**config.mk**
```make
export PLATFORM = ihp-sg13g2
export DESIGN_NAME = rom_reader
export DESIGN_NICKNAME = d
export VERILOG_FILES = /design/src/rtl/rom_reader_pkg.sv /design/src/rtl/rom_reader.sv
export SDC_FILE = /design/constraint.sdc
export NUM_CORES = 1
export LEC_CHECK = 0
export BUFFER_PORTS_ARGS = -buffer_cell sg13g2_buf_2
export CAP_MARGIN = 20
export CORE_UTILIZATION = 40
export DETAILED_ROUTE_END_ITERATION = 8
export PLACE_DENSITY = 0.73
export REMOVE_ABC_BUFFERS = 1
export SETUP_SLACK_MARGIN = 0.3
export SLEW_MARGIN = 20
export SYNTH_ARGS = -nofsm -noshare
export SYNTH_HDL_FRONTEND = slang
export SYNTH_SLANG_ARGS = --single-unit
```
**constraint.sdc**
```tcl
create_clock -name clock -period 1.3 [get_ports clock]
set_input_delay 0.065 -clock clock [delete_from_list [all_inputs] [get_ports clock]]
set_output_delay 0.065 -clock clock [all_outputs]
set_load 0.005 [all_outputs]
```
**src/rtl/rom_reader_pkg.sv**
```systemverilog
// Shared state encodings and helpers for the ROM read sequencer.
package rom_reader_pkg;

  typedef enum logic [1:0] {
    S_IDLE    = 2'd0,
    S_ISSUE   = 2'd1,
    S_CAPTURE = 2'd2,
    S_DONE    = 2'd3
  } state_e;

endpackage

```
**src/rtl/rom_reader.sv**
```systemverilog
// Z80 read sequencer for a synchronous ROM with one-cycle registered output,
// with a one-entry last-address buffer that short-circuits repeated reads.
module rom_reader
  import rom_reader_pkg::*;
#(
  parameter  int KB = 8,
  localparam int AW = $clog2(KB * 1024)
) (
  input  logic          clock,
  input  logic          reset,
  input  logic          req,
  input  logic [AW-1:0] addr,
  input  logic          invalidate,
  output logic          ack,
  output logic [7:0]    data_out,
  output logic          wait_n,
  output logic          rom_ce,
  output logic [AW-1:0] rom_address,
  input  logic [7:0]    rom_q
);

  state_e        state_q, state_d;
  logic          ack_q, ack_d;
  logic          rom_ce_q, rom_ce_d;
  logic [AW-1:0] rom_address_q, rom_address_d;
  logic [7:0]    data_out_q, data_out_d;
  logic          buf_valid_q, buf_valid_d;
  logic [AW-1:0] buf_addr_q, buf_addr_d;

  // A buffer hit is suppressed when invalidate arrives on the same edge.
  logic hit;
  assign hit = buf_valid_q && !invalidate && (addr == buf_addr_q);

  // NOTE: every _d gets a default first so no path through the case infers a latch.
  always_comb begin
    state_d       = state_q;
    ack_d         = ack_q;
    rom_ce_d      = 1'b0;
    rom_address_d = rom_address_q;
    data_out_d    = data_out_q;
    buf_valid_d   = buf_valid_q;
    buf_addr_d    = buf_addr_q;

    unique case (state_q)
      S_IDLE: begin
        if (req && hit) begin
          ack_d   = 1'b1;
          state_d = S_DONE;
        end else if (req) begin
          rom_address_d = addr;
          rom_ce_d      = 1'b1;
          state_d       = S_ISSUE;
        end
      end
      S_ISSUE: state_d = S_CAPTURE;
      S_CAPTURE: begin
        // The fill always completes, even if the CPU abandoned the request.
        data_out_d  = rom_q;
        buf_addr_d  = rom_address_q;
        buf_valid_d = 1'b1;
        if (req && (addr == rom_address_q)) begin
          ack_d   = 1'b1;
          state_d = S_DONE;
        end else begin
          state_d = S_IDLE;
        end
      end
      S_DONE: begin
        if (!req || (addr != buf_addr_q)) begin
          ack_d   = 1'b0;
          state_d = S_IDLE;
        end
      end
      default: state_d = S_IDLE;
    endcase

    if (invalidate) buf_valid_d = 1'b0;
  end

  // NOTE: sequential state uses non-blocking assignments so all flops update together.
  always_ff @(posedge clock or posedge reset) begin
    if (reset) begin
      state_q       <= S_IDLE;
      ack_q         <= 1'b0;
      rom_ce_q      <= 1'b0;
      rom_address_q <= '0;
      data_out_q    <= 8'h00;
      buf_valid_q   <= 1'b0;
      buf_addr_q    <= '0;
    end else begin
      state_q       <= state_d;
      ack_q         <= ack_d;
      rom_ce_q      <= rom_ce_d;
      rom_address_q <= rom_address_d;
      data_out_q    <= data_out_d;
      buf_valid_q   <= buf_valid_d;
      buf_addr_q    <= buf_addr_d;
    end
  end

  assign ack         = ack_q;
  assign data_out    = data_out_q;
  assign rom_ce      = rom_ce_q;
  assign rom_address = rom_address_q;
  assign wait_n      = ~(req & ~ack_q);

endmodule

```
; Word-level counts from Yosys, hierarchy flattened
; Cells that the tools add are included.
[totals]
out_inout_bits = 24
ff_bits = 39
inputBits = 25
elab_cells = 48
[op_classes]
mux = 14
n_bitwise = 4
n_eq_ne = 10
reduce_logical = 13
[ops]
columns = operator, n
row1 = $eq A13 B13 Y1, 2
row2 = $ne A13 B13 Y1, 1
row3 = $mux W1, 8
row4 = $mux W2, 4
row5 = $pmux W2 S4, 1
row6 = $ne A2 B2 Y1 const B, 3
row7 = $eq A2 B2 Y1 const B, 2
row8 = $logic_and A1 B1 Y1, 4
row9 = $reduce_and A4 Y1, 1
row10 = $ne A3 B3 Y1 const B, 1
row11 = $not A1 Y1, 3
row12 = $pmux W1 S3, 1
row13 = $reduce_and A3 Y1, 1
row14 = $reduce_bool A3 Y1, 1
row15 = $eq A2 B1 Y1 const B, 1
row16 = $logic_not A1 Y1, 2
row17 = $logic_not A2 Y1, 1
row18 = $reduce_and A2 Y1, 1
row19 = $reduce_bool A2 Y1, 1
row20 = $and A1 B1 Y1, 1
row21 = $logic_or A1 B1 Y1, 1

; Longest topological paths before layout
; Gate-level depths: netlist of the first run.
[logic_depth]
depth_word = 6
ltp_mapped = 7
mapped_depth_nobuf = 5

; Worst setup path after synthesis of the first run
; Ideal clock, no wire load.
[synth_path]
kind = reg-to-reg
from = reg buf_addr_q[10]
to = reg rom_address_q[0], in the netlist rom_address[0]
n_path_buf = 2
arrival_time_ns = 1.177
stages_incl_launch_ff = 8
setup_slack_ns = 0.002
setup_ns = 0.122
required_time_ns = 1.178
synth_period_minus_slack_ns = 1.298
cell_sequence = dfrbpq_1 > xor2_1 > nor4_1 > nand4_1 > o21ai_1 > buf_4 > buf_16 > mux2_1
[synth_via]
elab_chain_len = 5
[synth_rtl]
columns = item, line_no
row1 = "start, declared", rom_reader.sv:28  ; logic [AW-1:0] buf_addr_q, buf_addr_d;
row2 = "start signal, assigned", rom_reader.sv:97  ; buf_addr_q <= buf_addr_d;
row3 = $eq A13 B13 Y1, rom_reader.sv:32  ; assign hit = buf_valid_q && !invalidate && (addr == buf_addr_q);
row4 = $logic_and A1 B1 Y1, rom_reader.sv:32
row5 = $logic_and A1 B1 Y1, rom_reader.sv:46  ; if (req && hit) begin
row6 = $not A1 Y1 (no source line), -
row7 = $reduce_and A3 Y1 (no source line), -
row8 = "end signal, assigned", rom_reader.sv:94  ; rom_address_q <= rom_address_d;
row9 = "end, declared", rom_reader.sv:25  ; logic [AW-1:0] rom_address_q, rom_address_d;
; Every way passes these cells.
; A chain may end at the register's enable or synchronous reset.

; Worst setup path after layout of the first run
[layout_path]
from = reg buf_addr_q[10]
to = reg rom_address_q[10], in the netlist rom_address[10]
; Same word-level chain as after synthesis.

==> impl_metrics.yaml, run 1 <==
outcome:
  status: "finished, violations left"
  violations: "setup timing"
cts:
  htreeDepth: 3
  cts_sinks: 39
  cts.path.max_buffers: 2
  clkTransAtPathRegs_ns: 0.04
  cts_tree: "built"
  cts_inserted_buffers: 9
  cts_root_buf: "buf_4"
  insertion_delay_ns: 0.22
sta:
  setup-violations-final: 6
  slew_viol_final: 0
  hold_violations: 0
  finalCriticalPeriod_ns: 1.33
  rsz0062_at_grt: "yes"
  finalWorstSetupSlack_ns: -0.0306
  fanout_violations: 0
  holdWs_ns: 0.0291
  max_clock_freq_ghz: 0.752
  worst_pin_slew_ns: 0.215
  post-route-period-util_pct: 102
  fin_worst_skew_ns: 0.00324
  relSlewSlack_pct: 91.4
global_routing:
  first_global_vias: 1425
  grt_pass1_wl_um: 9660
  antenna_found_initial: 0
  gr-total-overflow: 0
  grt_max_degree: 9
  track_usage_pct: 5.72
pwr:
  peakVddDrop_v: 0.0101
  pwr_density_cell_nw_per_um2: 1120
  leakage_uw: 0.260
yosys:
  ys_ff_latch: 39
  seq_area_frac_synth_pct: 58.0
  syn_avg_cell_area_um2: 24.0
  ys_warn_count: 1
  ys_types: 22
  synth_cells: 137
  synth_area_um2: 3290
layout:
  drive_above_1_share_pct: 38.7
  area_delta_synth_final_pct: 24.0
  antenna_cells: 0
  nFillCells: 439
  multi_input_comb_area_um2: 1330
  final_cells: 212
  nets: 238
  seq_area_um2: 1910
floorplan:
  coreArea_um2: 7850
  die-area_um2: 15800
  fp-row-count: 23
  die_h_um: 126
  die_w_um: 126
  ioPinCount: 49
  initial_core_util_pct: 42.0
  tap-cell-count: 0
critical_path:
  cp.arrival_ns: 1.44
  r2r_cells: 8
  critPathMaxFanout: 4
  worstSetupStartpointType: "register"
  worstPathRequired_ns: 1.41
  worstSetupPathType: "register to register"
  crit_path_end_kind: "register"
placed_design:
  dp.cells: 193
  portBuffers: 48
  hpwlAfterDp_um: 4600
  globalplace.congestion: 0.508
job:
  cap_violations: 0
hold_path:
  worstHoldPathCells: 2
  hold_class: "input port to register"
routing:
  wl_per_cell_um: 28.7
  ant_nets: 0
  drtIter0Drc: 64
  drc: 0
  drt_wl_total_um: 6090
  vias: 1216
  via_per_inst: 5.74
  dr.pass1.iters: 4
routing by layer:
metal	wire length [um]	vias to the layer above	track usage [%]
Metal1	-	659	-
Metal2	3470	543	14.9
Metal3	2590	14	8.68
Metal4	35	0	0.0302
Metal5	0	-	0
cells by family (layout without fill, tap and decap cells):
logic type             Yosys count  after routing  synth area share, %
multiplexers                    34             34                 19.0
buffers and inverters           10             85                 3.25
XOR/XNOR                        26             26                 11.5
flip-flops                      39             39                 58.0
AO/OA/AOI/OAI                    5              5                 1.38
AND/OR/NAND/NOR                 23             23                 6.89
cell usage after synthesis, drive strengths merged:
cell	instances	area (um2)
or3	1	12.7
o21ai	2	18.1
mux2	34	624
and3	1	12.7
or4	1	14.5
a21oi	3	27.2
dfrbpq	39	1910
nor4	7	76.2
xor2	24	348
nor2	3	21.8
nand4	2	21.8
nand2b	1	9.07
nand3	1	9.07
nor3	1	9.07
inv	6	32.7
nand2	3	21.8
buf	4	74.4
xnor2	2	29.0
and2	2	18.1
power by group:
| part | total, uW | switching (uW) | internal (uW) |
|---|---|---|---|
| sequential | 2740 | 311 | 2430 |
| combinational | 1320 | 464 | 858 |
| clock | 515 | 259 | 256 |
layout by cell type (no fill, tap or decap), drive strengths merged:
| cell type | n |
|---|---|
| nor2 | 3 |
| nand2 | 3 |
| or4 | 1 |
| a21oi | 3 |
| nand3 | 1 |
| or3 | 1 |
| xor2 | 24 |
| nand2b | 1 |
| dlygate4sd3 | 1 |
| buf | 77 |
| and2 | 2 |
| xnor2 | 2 |
| nor4 | 7 |
| o21ai | 2 |
| inv | 7 |
| and3 | 1 |
| nand4 | 2 |
| dfrbpq | 39 |
| mux2 | 34 |
| nor3 | 1 |
final timing paths:
path	to	slack, ns	startpoint
worst max-delay path	rom_address[10]	-0.03	buf_addr_q[10]
worst min-delay path	data_out[2]	0.03	rom_q[2]
worst max register to register	rom_address[10]	-0.03	buf_addr_q[10]
worst min register to register	buf_valid_q	0.29	buf_valid_q
max in group asynchronous	buf_addr_q[9]	0.74	reset
min in group asynchronous	buf_addr_q[7]	0.22	reset
through the flow:
stage	setup TNS, ns	utilization [%]	setup WS (ns)	power, uW	area, um2
finish	-0.0999	52.0	-0.0306	4580	4080
global route	-1.39	52.0	-0.121	4820	4080
CTS	-0.0230	51.4	-0.0207	4560	4030
detailed placement	-0.684	47.9	-0.0788	3990	3760
global placement	0	47.9	0.0222	3960	3760
floorplan	-5.25	-	-0.404	3480	3220
flip-flops by register name (all words and copies together) (netlist names):
signal and cells:
rom_ce 1, state_q 2, buf_addr_q 13, ack 1, rom_address 13, buf_valid_q 1, data_out 8
worst max-delay path, stage by stage (launching register included):
cell and delay (ns):
dfrbpq_2 0.19, xor2_1 0.10, nor4_2 0.16, nand4_1 0.18, o21ai_1 0.13, buf_2 0.12, buf_2 0.09, buf_8 0.08
mux2_2 0.17
final cells by class:
| type | instances | share of cell area [%] |
|---|---|---|
| clock buffers | 9 | 3.20 |
| clock inverters | 1 | 0.133 |
| inverters | 6 | 0.800 |
| multi-input cells | 88 | 32.7 |
| flip-flops and latches | 39 | 46.9 |
| repair buffers | 69 | 16.3 |
timing repair:
action                                  4_1_cts  5_1_grt
endpoints found under the hold margin         1        0
gates resized for setup                      13        5
hold buffers                                  1        0
setup buffers                                 6        2
pin swaps                                     4        3
endpoints found under the setup margin       22       27
gates cloned                                  0        0
Note: power is estimated with default switching activity, not from simulation.
==> inputs of run 2 (changes only) <==
- PLACE_DENSITY: 0.73 -> 0.71
- SKIP_CTS_REPAIR_TIMING: not set -> 1
- clock period: 1.3 -> 1.4 ns (I/O delays scaled with it)
==> run 2 against run 1 <==
- the run now ends clean
- worst setup slack better by 0.16 ns
- critical path depth is 2 lower
- clock skew is 0.0013 ns higher
- critical path type unchanged
- non-clock buffer count is 5 lower
- utilization is 0.79 points lower
- sequential share of layout area is 0.77 points higher
==> impl_metrics.yaml, run 2 (same netlist as run 1, synthesis figures left out) <==
outcome:
  status: "completed"
sta:
  post-route-period-util_pct: 90.7
  relSlewSlack_pct: 91.0
  fin_worst_skew_ns: 0.00451
  fanout_violations: 0
  setup-violations-final: 0
  hold_violations: 0
  worst_pin_slew_ns: 0.226
  max_clock_freq_ghz: 0.788
  rsz0062_at_grt: "yes"
  slew_viol_final: 0
  finalCriticalPeriod_ns: 1.27
hold_path:
  min_to: "data_out[5]"
  worstHoldPathCells: 2
  hold_class: "input port to register"
  min_from: "rom_q[5]"
pwr:
  switching_power_uw: 933
  p_int_uw: 3260
  peakVddDrop_v: 0.0109
  leakage_uw: 0.262
  switching_share_pct: 22.3
  pwr_density_cell_nw_per_um2: 1040
  combPwrFrac_pct: 28.3
  clkPwrFrac_pct: 11.3
  pwr-share-seq_pct: 60.4
  finalPower_uw: 4190
cts:
  insertion_delay_ns: 0.22
  cts_inserted_buffers: 9
  clkTransAtPathRegs_ns: 0.04
  cts_tree: "built"
  htreeDepth: 3
  cts.path.max_buffers: 2
  cts_root_buf: "buf_4"
  cts_sinks: 39
critical_path:
  worstSetupPathType: "register to register"
  worstPathRequired_ns: 1.51
  reg2reg_slack_ns: 0.13
  worstSetupStartpointType: "register"
  r2r_end: "rom_address[10]"
  cp.arrival_ns: 1.37
  r2r_cells: 6
  critPathMaxFanout: 8
  crit_path_end_kind: "register"
  timing.rr.start: "buf_addr_q[6]"
layout:
  utilization_pct: 51.2
  area_delta_synth_final_pct: 22.1
  mostFrequentLayoutCell: "buf_2"
  antenna_cells: 0
  nets: 233
  final_cell_mix: "buf_2, dfrbpq_1, mux2_1"
  drive_above_1_share_pct: 35.3
  stdcell_area_um2: 4020
placed_design:
  globalplace.congestion: 0.501
  portBuffers: 48
  detailed_place.area_um2: 3750
  hpwlAfterDp_um: 4400
global_routing:
  track_usage_pct: 5.20
  first_global_vias: 1328
  grt_pass1_wl_um: 8720
  antenna_found_initial: 0
  grt_max_degree: 9
  gr-total-overflow: 0
routing:
  drc: 0
  dr.pass1.iters: 3
  vias: 1144
  ant_nets: 0
  via_per_inst: 5.53
  drt_wl_total_um: 5510
  wl_per_cell_um: 26.6
  drtIter0Drc: 45
job:
  cap_violations: 0
floorplan:
  coreArea_um2: 7850
  initial_core_util_pct: 42.0
  tap-cell-count: 0
  fp-row-count: 23
  die-area_um2: 15800
  ioPinCount: 49
  die_w_um: 126
  die_h_um: 126
-- run 2: cell types whose count changed in the layout (fill, tap and decap cells not counted), sizes merged --
cell  previous run  this run
buf             77        72
-- run 2: power groups by stage --
stage | Sequential [uW] | Combinational (uW) | Clock (uW)
after global routing | 2590 | 1300 | 526
final | 2530 | 1180 | 473
after global placement | 2530 | 1140 | 0
after floorplan | 2490 | 748 | 0
after detailed placement | 2540 | 1140 | 0
after CTS | 2530 | 1150 | 487
-- run 2: how the worst max path moves through the flow --
stage / from / end / slack, ns / cells after the start
after floorplan: buf_addr_q[10] / rom_address[10] / -0.30 / 5
after global placement: buf_addr_q[1] / rom_address[10] / 0.10 / 6
after detailed placement: buf_addr_q[1] / rom_address[11] / 0.08 / 6
after CTS: buf_addr_q[6] / rom_address[10] / 0.07 / 6
after global routing: buf_addr_q[3] / rom_address[11] / 0.06 / 6
final: buf_addr_q[6] / rom_address[10] / 0.13 / 6
-- run 2: cell type report --
cell class                 instances  area (um2)
fill                             441        3830
clock buffer                       9         131
inverter                           6        32.7
sequential                        39        1920
clock inverter                     1        5.44
timing repair buffer              64         584
multi-input combinational         88        1350
-- run 2: per-layer routing --
| metal | wire [um] | track usage [%] |
|---|---|---|
| Metal2 | 3190 | 13.8 |
| Metal3 | 2300 | 7.73 |
| Metal4 | 21 | 0 |
| Metal5 | 0 | 0 |
-- run 2: stage by stage --
| step | setup TNS (ns) | hold WS [ns] | cells | setup slack (ns) |
|---|---|---|---|---|
| final | 0 | 0.0364 | 207 | 0.131 |
| after CTS | 0 | -0.0467 | 204 | 0.0687 |
| after detailed placement | 0 | 0.193 | 194 | 0.0849 |
| after global routing | 0 | 0.00813 | 207 | 0.0588 |
| after global placement | 0 | 0.189 | 194 | 0.105 |
| after floorplan | -3.85 | 0.123 | 133 | -0.304 |
-- run 2: worst max-delay path, stage by stage, from the launching register on --
cell and delay, ns:
dfrbpq_1 0.18, xor2_1 0.10, nor4_2 0.16, nand4_1 0.16, o21ai_1 0.17, buf_4 0.18
mux2_2 0.19
